File: config.mk
export PLATFORM = ihp-sg13g2
export DESIGN_NAME = fetch_unit_flat
export DESIGN_NICKNAME = d
export VERILOG_FILES = /design/src/rtl/mips_pkg.sv /design/src/rtl/fetch_unit_if.sv /design/src/rtl/fetch_unit_next_pc.sv /design/src/rtl/fetch_unit.sv /design/src/flat_wrapper.sv
export SDC_FILE = /design/constraint.sdc
export NUM_CORES = 1
export LEC_CHECK = 0
export BUFFER_PORTS_ARGS = -buffer_cell sg13g2_buf_2
export CORE_ASPECT_RATIO = 1.2
export CORE_MARGIN = 22
export CORE_UTILIZATION = 40
export CTS_CLUSTER_SIZE = 7
export DETAILED_ROUTE_END_ITERATION = 6
export GPL_TIMING_DRIVEN = 0
export PLACE_DENSITY = 0.65
export SLEW_MARGIN = 20
export SYNTH_ARGS = -nofsm -noshare
export SYNTH_HDL_FRONTEND = slang
export SYNTH_HIERARCHICAL = 1
export SYNTH_SLANG_ARGS = --single-unit
export TNS_END_PERCENT = 5
File: constraint.sdc
create_clock -name clk -period 7.2 [get_ports clk]
set_input_delay 0 -clock clk [delete_from_list [all_inputs] [get_ports clk]]
set_output_delay 0 -clock clk [all_outputs]
set_load 0.1 [all_outputs]
File: src/rtl/mips_pkg.sv
// Shared types and constants for the instruction-fetch stage.
package mips_pkg;

    typedef enum logic [1:0] {
        FETCH = 2'd0,
        EXEC  = 2'd1,
        HALT  = 2'd2
    } fetch_state_t;

    localparam logic [31:0] NOP_INSTR        = 32'h0000_0000;
    localparam logic [31:0] DEFAULT_RESET_PC = 32'h0000_0000;

    // Instruction addresses must be word aligned.
    function automatic logic is_misaligned(input logic [31:0] addr);
        return |(addr & 32'h0000_0003);
    endfunction

endpackage

File: src/rtl/fetch_unit_if.sv
// Instruction-memory request/ready bus between the fetch stage and memory.
interface fetch_unit_if;
    logic [31:0] imem_addr;
    logic        imem_req;
    logic [31:0] imem_rdata;
    logic        imem_ready;

    modport master (output imem_addr, output imem_req, input imem_rdata, input imem_ready);
    modport slave  (input imem_addr, input imem_req, output imem_rdata, output imem_ready);
endinterface

File: src/rtl/fetch_unit_next_pc.sv
// Next-PC selection: jr > jump > taken branch > sequential.
module next_pc (
    input  logic               [31:0] i_pcplus4,
    input  logic               [25:0] i_target,
    input  logic signed        [31:0] i_signimm,
    input  logic               [31:0] i_rs_data,
    input  logic                      i_pcsrc,
    input  logic                      i_jump,
    input  logic                      i_jr,
    output logic               [31:0] o_npc
);
    logic signed [31:0] w_br_off;
    logic        [31:0] w_br_target;
    logic        [31:0] w_j_target;

    // Branch offset is a word count; the add wraps modulo 2^32.
    assign w_br_off    = i_signimm <<< 2;
    assign w_br_target = i_pcplus4 + $unsigned(w_br_off);
    assign w_j_target  = {i_pcplus4[31:28], i_target, 2'b00};

    always_comb begin
        if (i_jr)
            o_npc = i_rs_data;
        else if (i_jump)
            o_npc = w_j_target;
        else if (i_pcsrc)
            o_npc = w_br_target;
        else
            o_npc = i_pcplus4;
    end
endmodule

File: src/rtl/fetch_unit.sv
// Multi-cycle fetch/execute sequencer: holds the PC, fetches over a ready
// handshake, holds the instruction during execution and applies the next PC.
module fetch_unit
    import mips_pkg::*;
#(
    parameter logic [31:0] RESET_PC = DEFAULT_RESET_PC
) (
    input  logic               clk,
    input  logic               reset_n,
    fetch_unit_if.master       imem,
    output logic        [31:0] instr,
    output logic               instr_valid,
    input  logic               exec_done,
    input  logic               pcsrc,
    input  logic               jump,
    input  logic               jr,
    input  logic signed [31:0] signimm,
    input  logic        [31:0] rs_data,
    output logic        [31:0] pc_out,
    output logic        [31:0] pcplus4,
    output logic               misaligned
);
    fetch_state_t r_state;
    fetch_state_t w_state_nxt;
    logic [31:0]  r_pc;
    logic [31:0]  r_instr;
    logic         r_misaligned;
    logic [31:0]  w_npc;
    logic         w_fetch_fire;
    logic         w_exec_fire;
    logic         w_npc_bad;
    logic         w_req;
    logic         w_valid;

    assign w_fetch_fire = (r_state == FETCH) && imem.imem_ready;
    assign w_exec_fire  = (r_state == EXEC) && exec_done;
    assign w_npc_bad    = is_misaligned(w_npc);

    assign pc_out     = r_pc;
    assign pcplus4    = r_pc + 32'd4;
    assign instr      = r_instr;
    assign misaligned = r_misaligned;

    next_pc u_next_pc (
        .i_pcplus4 (pcplus4),
        .i_target  (r_instr[25:0]),
        .i_signimm (signimm),
        .i_rs_data (rs_data),
        .i_pcsrc   (pcsrc),
        .i_jump    (jump),
        .i_jr      (jr),
        .o_npc     (w_npc)
    );

    always_ff @(posedge clk or negedge reset_n) begin
        if (!reset_n)
            r_state <= FETCH;
        else
            r_state <= w_state_nxt;
    end

    always_comb begin
        w_state_nxt = r_state;
        case (r_state)
            FETCH:   if (imem.imem_ready) w_state_nxt = EXEC;
            EXEC:    if (exec_done) w_state_nxt = w_npc_bad ? HALT : FETCH;
            HALT:    w_state_nxt = HALT;
            default: w_state_nxt = FETCH;
        endcase
    end

    always_comb begin
        w_req   = 1'b0;
        w_valid = 1'b0;
        case (r_state)
            FETCH:   w_req   = 1'b1;
            EXEC:    w_valid = 1'b1;
            default: ;
        endcase
    end

    // The request is withdrawn the moment reset asserts, abandoning the fetch.
    assign imem.imem_req  = w_req && reset_n;
    assign imem.imem_addr = r_pc;
    assign instr_valid    = w_valid;

    always_ff @(posedge clk or negedge reset_n) begin
        if (!reset_n) begin
            r_pc         <= RESET_PC;
            r_instr      <= NOP_INSTR;
            r_misaligned <= 1'b0;
        end else begin
            if (w_fetch_fire)
                r_instr <= imem.imem_rdata;
            if (w_exec_fire) begin
                r_pc <= w_npc;
                if (w_npc_bad)
                    r_misaligned <= 1'b1;
            end
        end
    end
endmodule

File: src/flat_wrapper.sv
// flat-port wrapper written by rule: the top's interface ports become plain ports
module fetch_unit_flat import mips_pkg::*;
#(
    parameter logic [31:0] RESET_PC = DEFAULT_RESET_PC
)
  (clk, reset_n, instr, instr_valid, exec_done, pcsrc, jump, jr, signimm, rs_data, pc_out, pcplus4, misaligned, imem_imem_addr, imem_imem_req, imem_imem_rdata, imem_imem_ready);
  fetch_unit_if imem_i ();
  input  logic clk;
  input  logic reset_n;
  output logic        [31:0] instr;
  output logic instr_valid;
  input  logic exec_done;
  input  logic pcsrc;
  input  logic jump;
  input  logic jr;
  input  logic signed [31:0] signimm;
  input  logic        [31:0] rs_data;
  output logic        [31:0] pc_out;
  output logic        [31:0] pcplus4;
  output logic misaligned;
  output wire logic [$bits(imem_i.imem_addr)-1:0] imem_imem_addr;
  output wire logic [$bits(imem_i.imem_req)-1:0] imem_imem_req;
  input wire logic [$bits(imem_i.imem_rdata)-1:0] imem_imem_rdata;
  input wire logic [$bits(imem_i.imem_ready)-1:0] imem_imem_ready;
  assign imem_imem_addr = imem_i.imem_addr;
  assign imem_imem_req = imem_i.imem_req;
  assign imem_i.imem_rdata = imem_imem_rdata;
  assign imem_i.imem_ready = imem_imem_ready;
  fetch_unit #(.RESET_PC(RESET_PC)) u_core (.clk(clk), .reset_n(reset_n), .imem(imem_i), .instr(instr), .instr_valid(instr_valid), .exec_done(exec_done), .pcsrc(pcsrc), .jump(jump), .jr(jr), .signimm(signimm), .rs_data(rs_data), .pc_out(pc_out), .pcplus4(pcplus4), .misaligned(misaligned));
endmodule
==> impl_metrics.yaml, run 1 <==
yosys:
  synthesis.nets: 799
  synth_cells: 696
  syn-cell-area_um2: 10210
  synth_area_leader_cell: "dfrbpq_1"
  ys_seq_elements: 67
  yosysWarnings: 5
  ys_seq_area_share_pct: 32.16
  synthTopCellsByArea: "dfrbpq_1, mux2_1, xnor2_1, o21ai_1, nand2_1"
  yosys_most_used_dff: "dfrbpq_1"
  avgSynthCellArea_um2: 14.67
  synth.distinct_cells: 39
  synth_top_area_share_pct: 32.16
sta:
  slew_violations: 0
  clock.fmax_ghz: 0.2443
  drv_fanout: 1
  max_slew.worst_pin.slew_ps: 524.1
  finClkSkew_ps: 12.52
  finalSetupTns_ps: 0
  rsz0062_at_grt: "false"
  finalHoldViolCount: 0
  finalCritPeriodShare_pct: 56.86
  fin_crit_ps: 4094
  relSlewSlack_pct: 79.10
  setup_violations: 0
clocking:
  cts_setup_buffers: 0
  cts_root_buffer: "buf_8"
  cts_tree: "done"
  htreeDepth: 4
  numCtsBuffers: 17
  cts_sinks: 67
  cts-resized-gates: 0
  cts_buffer_depth: 2
  clk_latency_ps: 300
  clk_pin_slew_ps: 30
placed_design:
  dpl-instance-area_um2: 12520
  portBuffers: 224
  place.gp.congestion: 0.5877
  placed_cells: 958
  post-dp-hpwl_mm: 25.92
detailed_routing:
  wl_metal3_mm: 14.14
  drc: 0
  vias_per_cell: 5.909
  wl_metal4_mm: 1.193
  drt-initial-drc-count: 365
  dr.pass1.iters: 4
  ant_nets: 0
  drt-total-wl_mm: 32.33
  post_drt_wl_per_cell_um: 30.82
  vias: 6199
  wl_metal2_mm: 16.98
final_layout:
  fin_cells: 1049
  num_antenna_cells: 0
  multi_input_area_um2: 5995
  final_area_um2: 14330
  nFillCells: 1417
  seqCellArea_um2: 3282
  final_util_pct: 56.67
  syn_to_final_growth_pct: 40.40
  drive_above_1_share_pct: 26.41
  nets: 1141
floorplan:
  rows: 46
  nWellTaps: 0
  die-area_um2: 41570
  ios: 234
  fp.dieW_um: 189.8
  initial_utilization_pct: 40.36
  core_um2: 25290
  floorplan.die.height_um: 219.0
global_routing:
  grt_first_pass_wirelength_mm: 46.84
  grt_max_degree: 17
  grt-ovfl-total: 0
  antenna_found_initial: 0
  grt_pass1_vias: 6172
  grt_util_all_layers_pct: 10.30
setup_path:
  r2r_cells: 21
  r2r_end: "u_core/imem.imem_addr[29]$_DFFE_PN0P_"
  critical_path_class: "register to register"
  critPathMaxFanout: 8
  worst_ep_required_time_ps: 7390
  crit_arrival_ps: 4280
  start_kind: "register"
  r2r-start: "u_core/imem.imem_addr[2]$_DFFE_PN0P_"
  r2r_slack_ps: 3110
  end_kind: "register"
job:
  drv_cap: 0
run_status:
  violations: "fanout limit"
  outcome: "finished, violations left"
power_and_ir_drop:
  p_per_area_nw_per_um2: 265.2
  peakVddDrop_mv: 6.328
  leakage_nw: 797.1
worst_hold_path:
  min_path_cells: 4
  hold_start: "rs_data[12]"
  hp-class: "primary input to register"
  min_to: "u_core/imem.imem_addr[12]$_DFFE_PN0P_"
## metrics by stage
| stage | setup slack (ps) | hold slack (ps) | power [mW] |
|---|---|---|---|
| final | 3106 | 14.21 | 3.801 |
| after global routing | 2782 | 11.77 | 3.956 |
| after CTS | 3117 | 2.150 | 3.807 |
| after detailed placement | 3131 | 150.7 | 3.294 |
| after global placement | 3366 | 150.1 | 3.266 |
| after floorplan | 3057 | 82.49 | 2.817 |
## critical path: stages, from the launching register on
cell and delay [ps]:
dfrbpq_1 290, nand4_1 490, nor4_2 550, buf_8 190, buf_1 210, nand2_1 110, xnor2_1 250, and2_1 160
nor3_2 40, a221oi_1 150, nor2_2 100, or3_1 160, a21o_2 160, a22oi_1 90, buf_4 140, nor3_2 50
nor4_2 210, and3_1 180, xnor2_1 120, or4_1 110, nand3_1 80, mux2_1 120
## worst max-delay path by stage
stage,to,startpoint
finish,u_core/imem.imem_addr[29]$_DFFE_PN0P_,u_core/imem.imem_addr[2]$_DFFE_PN0P_
CTS,u_core/imem.imem_addr[29]$_DFFE_PN0P_,u_core/imem.imem_addr[2]$_DFFE_PN0P_
floorplan,u_core/imem.imem_addr[29]$_DFFE_PN0P_,u_core/imem.imem_addr[2]$_DFFE_PN0P_
global route,u_core/imem.imem_addr[29]$_DFFE_PN0P_,u_core/imem.imem_addr[2]$_DFFE_PN0P_
detailed placement,u_core/imem.imem_addr[29]$_DFFE_PN0P_,u_core/imem.imem_addr[2]$_DFFE_PN0P_
global placement,u_core/imem.imem_addr[29]$_DFFE_PN0P_,u_core/imem.imem_addr[2]$_DFFE_PN0P_
## state kept, by name, indices dropped and copies added (netlist names)
register / flops
u_core/imem.imem_addr: 32
u_core/instr: 32
u_core/misaligned: 1
u_core/r_state: 2
## what timing repair did
action                     4_1_cts  5_1_grt
setup endpoints to repair        0        0
hold endpoints to repair        59        2
hold buffers                    59        2
## routing by layer
metal	up-vias	global-route usage [%]	part of all wire, %
Metal3	187	15.95	44
Metal4	2	0.1188	3.7
Metal5	-	0	0.068
Metal2	2888	26.35	53
Metal1	3122	-	-
## cell usage in the layout, fill, tap and decap left out, types with 2 or more instances in the layout
cell type / count
a21o_1: 12
a21oi_1: 43
a21oi_2: 2
a221oi_1: 7
a22oi_1: 8
and2_1: 12
and3_1: 9
and4_1: 2
buf_1: 95
buf_16: 18
buf_2: 228
buf_4: 9
buf_8: 6
dfrbpq_1: 67
dlygate4sd3_1: 61
inv_1: 39
mux2_1: 71
nand2_1: 62
nand2_2: 2
nand2b_1: 3
nand3_1: 30
nand3b_1: 4
nand4_1: 17
nor2_1: 51
nor2_2: 2
nor2b_1: 6
nor3_1: 19
nor3_2: 4
nor4_2: 3
o21ai_1: 53
or2_1: 13
or3_1: 3
or4_1: 3
xnor2_1: 54
xor2_1: 26
## Yosys cell counts (3+ instances only)
cell type / number
buf_4: 9
or4_1: 3
inv_1: 26
a21o_1: 12
dfrbpq_1: 67
nand3b_1: 4
a221oi_1: 7
a22oi_1: 8
nor4_2: 3
buf_2: 4
nor3_2: 4
nor3_1: 19
and3_1: 9
a21oi_1: 43
nand2_1: 62
nor2_1: 51
or3_1: 3
nand2b_1: 3
xnor2_1: 54
nand3_1: 30
buf_8: 5
o21ai_1: 53
and2_1: 12
or2_1: 13
nand4_1: 17
nor2b_1: 6
mux2_1: 71
xor2_1: 26
buf_1: 57
## where the power goes
part           internal, mW  switching (mW)
combinational         0.656            1.77
sequential            0.752           0.141
clock                 0.338           0.145
total                  1.75            2.05
## final cells by class
cell class	count	share of cell area, %
timing repair buffer	323	23.05
inverter	26	0.9875
sequential	67	22.90
multi-input combinational	526	41.83
clock buffer	17	5.229
buffer	77	5.507
clock inverter	13	0.4937
## logic make-up (layout without fill, tap and decap cells)
group	after synthesis	in the layout	share of synthesized area, %
AO/OA/AOI/OAI	126	126	12.30
XOR/XNOR	80	80	11.38
buffers and inverters	103	456	9.119
flip-flops	67	67	32.16
multiplexers	73	73	13.19
AND/OR/NAND/NOR	247	247	21.86
No activity file was read; power rests on OpenSTA's default activity.
==> run 2, diff against run 1 <==
--- a/config.mk
+++ b/config.mk
@@ -5,6 +5,7 @@
 export SDC_FILE = /design/constraint.sdc
 export NUM_CORES = 1
 export LEC_CHECK = 0
+export ABC_AREA = 1
 export BUFFER_PORTS_ARGS = -buffer_cell sg13g2_buf_2
 export CORE_ASPECT_RATIO = 1.2
 export CORE_MARGIN = 22
@@ -12,7 +13,7 @@
 export CTS_CLUSTER_SIZE = 7
 export DETAILED_ROUTE_END_ITERATION = 6
 export GPL_TIMING_DRIVEN = 0
-export PLACE_DENSITY = 0.65
+export PLACE_DENSITY = 0.69
 export SLEW_MARGIN = 20
 export SYNTH_ARGS = -nofsm -noshare
 export SYNTH_HDL_FRONTEND = slang
==> constraint.sdc (replaced) <==
create_clock -name clk -period 3.7 [get_ports clk]
set_input_delay 0 -clock clk [delete_from_list [all_inputs] [get_ports clk]]
set_output_delay 0 -clock clk [all_outputs]
set_load 0.1 [all_outputs]
==> impl_metrics.yaml, run 2 <==
global_routing:
  grt_first_pass_wirelength_mm: 42.70
  antenna_found_initial: 0
  grt_util_all_layers_pct: 10.07
  grt_max_degree: 17
  grt-ovfl-total: 0
  grt_pass1_vias: 5731
setup_path:
  r2r-start: "u_core/imem.imem_addr[4]$_DFFE_PN0P_"
  max_stage_delay_ps: 230
  cp-endpoint: "u_core/imem.imem_addr[31]$_DFFE_PN0P_"
  r2r_slack_ps: 310
  end_kind: "register"
  crit_top_cell: "nand2_2"
  start_kind: "register"
  worst_ep_required_time_ps: 3870
  crit_arrival_ps: 3550
  critical_path_class: "register to register"
  crit_cells: 32
  r2r_end: "u_core/imem.imem_addr[31]$_DFFE_PN0P_"
  slowest_stage: "xor2_1"
  path_delay_family: "simple AND/OR/NAND/NOR gates"
  critPathBufInv: 4
  critPathMaxFanout: 5
  r2r_cells: 32
  startpoint: "u_core/imem.imem_addr[4]$_DFFE_PN0P_"
sta:
  clock.fmax_ghz: 0.2953
  slew_violations: 0
  finalHoldViolCount: 0
  layout_setup_ws_ps: 313.6
  finClkSkew_ps: 11.18
  max_slew.worst_pin.slew_ps: 342.1
  relSlewSlack_pct: 86.36
  drv_fanout: 1
  rsz0062_at_grt: "false"
  setup_violations: 0
  fin_crit_ps: 3386
  finalCritPeriodShare_pct: 91.52
floorplan:
  nWellTaps: 0
  ios: 234
  floorplan.die.height_um: 211.3
  core_um2: 23150
  initial_utilization_pct: 40.27
  rows: 44
  die-area_um2: 38740
  fp.dieW_um: 183.4
clocking:
  cts_buffer_depth: 2
  clk_latency_ps: 300
  cts_tree: "done"
  htreeDepth: 4
  clk_pin_slew_ps: 30
  cts_root_buffer: "buf_8"
  cts_sinks: 67
  numCtsBuffers: 17
  cts-resized-gates: 0
yosys:
  avgSynthCellArea_um2: 13.21
  synth.distinct_cells: 23
  synthesis.nets: 809
  synthMostInstantiatedCell: "inv_1"
  syn-cell-area_um2: 9324
  yosys_most_used_dff: "dfrbpq_1"
  yosysWarnings: 5
  ys_seq_elements: 67
  synthTopCellsByArea: "dfrbpq_1, mux2_1, a21oi_1, nand2_1, inv_1"
  synth_top_area_share_pct: 35.20
  synthTopCellsByCount: "inv_1, nand2_1, a21oi_1"
  synth_area_leader_cell: "dfrbpq_1"
  ys_seq_area_share_pct: 35.20
  synth_cells: 706
detailed_routing:
  drc: 0
  drt-initial-drc-count: 300
  dr.pass1.iters: 5
  vias: 5940
  ant_nets: 0
  post_drt_wl_per_cell_um: 27.82
  vias_per_cell: 5.577
  drt-total-wl_mm: 29.62
final_layout:
  syn_to_final_growth_pct: 44.77
  final_util_pct: 58.31
  nFillCells: 1296
  layout_common_cells: "buf_2, inv_1, buf_1"
  nets: 1155
  layout_commonest_cell: "buf_2"
  final_area_um2: 13500
  drive_above_1_share_pct: 28.64
  num_antenna_cells: 0
placed_design:
  dpl-instance-area_um2: 11650
  place_ws_ps: -71.33
  portBuffers: 229
  place.gp.congestion: 0.5777
  post-dp-hpwl_mm: 23.77
power_and_ir_drop:
  finalPower_mw: 7.175
  leakage_nw: 702.8
  peakVddDrop_mv: 12.12
  p_per_area_nw_per_um2: 531.5
run_status:
  violations: "fanout limit"
  outcome: "finished, violations left"
job:
  drv_cap: 0
worst_hold_path:
  hp-class: "primary input to register"
[run 2: changes by cell type after synthesis, sizes merged, moves of 13 or more]
| cell | delta |
|---|---|
| inv | +59 |
| nand2 | +59 |
| a21oi | +34 |
| xnor2 | -29 |
| nand2b | +22 |
| buf | -20 |
| nor3 | -18 |
| mux2 | -17 |
| a22oi | +15 |
| a21o | -13 |
[run 2: metal layers]
metal | wire length (um) | track usage, %
Metal5 | 0 | 0
Metal4 | 1050 | 0.08107
Metal3 | 12000 | 14.65
Metal2 | 16570 | 26.96
[run 2: worst min path at each step]
stage,start,endpoint,cells past startpoint
6_report,rs_data[2],u_core/imem.imem_addr[2]$_DFFE_PN0P_,5
5_1_grt,rs_data[27],u_core/imem.imem_addr[27]$_DFFE_PN0P_,4
4_1_cts,rs_data[25],u_core/imem.imem_addr[25]$_DFFE_PN0P_,4
3_5_place_dp,exec_done,u_core/r_state[0]$_DFFE_PN0P_,2
3_3_place_gp,exec_done,u_core/r_state[0]$_DFFE_PN0P_,2
2_1_floorplan,exec_done,u_core/r_state[0]$_DFFE_PN0P_,1
[run 2: timing repair]
action,in CTS,in global routing
hold endpoints to repair,57,1
hold buffers,57,1
pin swaps,1,3
setup endpoints to repair,2,5
setup buffers,1,6
[run 2: cells by family (layout without fill, tap and decap cells)]
| group | after synthesis | in the layout | share of synthesized area, % |
|---|---|---|---|
| XOR/XNOR | 39 | 39 | 6.072 |
| buffers and inverters | 142 | 501 | 9.400 |
| AND/OR/NAND/NOR | 253 | 253 | 23.51 |
| multiplexers | 55 | 55 | 10.72 |
| flip-flops | 67 | 67 | 35.20 |
| AO/OA/AOI/OAI | 150 | 150 | 15.09 |
[run 2: per-stage QoR]
| step | instances | setup TNS, ps | hold WS [ps] |
|---|---|---|---|
| detailed placement | 968 | -71.33 | 161.4 |
| finish | 1065 | 0 | 20.95 |
| global route | 1065 | 0 | 3.248 |
| global placement | 935 | -16.22 | 150.7 |
| CTS | 1058 | 0 | 1.493 |
| floorplan | 706 | -138.2 | 80.96 |
[run 2: cell type report]
class	instances	area, um^2	area share [%]
multi-input cells	497	5166	38.27
repair buffers	327	3333	24.69
flip-flops and latches	67	3290	24.37
clock buffers	19	763.9	5.659
inverters	85	462.7	3.427
plain buffers	57	413.7	3.065
clock inverters	13	70.76	0.5242
[run 2: power breakdown]
group          internal [mW]  switching [mW]  total [mW]
logic                   1.09            3.44        4.53
registers               1.46           0.242        1.70
clock network          0.663           0.281       0.945
[run 2: worst register-to-register path, delay by kind of cell (launching register included)]
kind / cells / stage delay, ps
and+or+nand+nor: 26 / 2360
buffers and inverters: 4 / 440
xor gates and xnor gates: 1 / 230
AOI/OAI and AO/OA: 1 / 40
DFF: 1 / 210
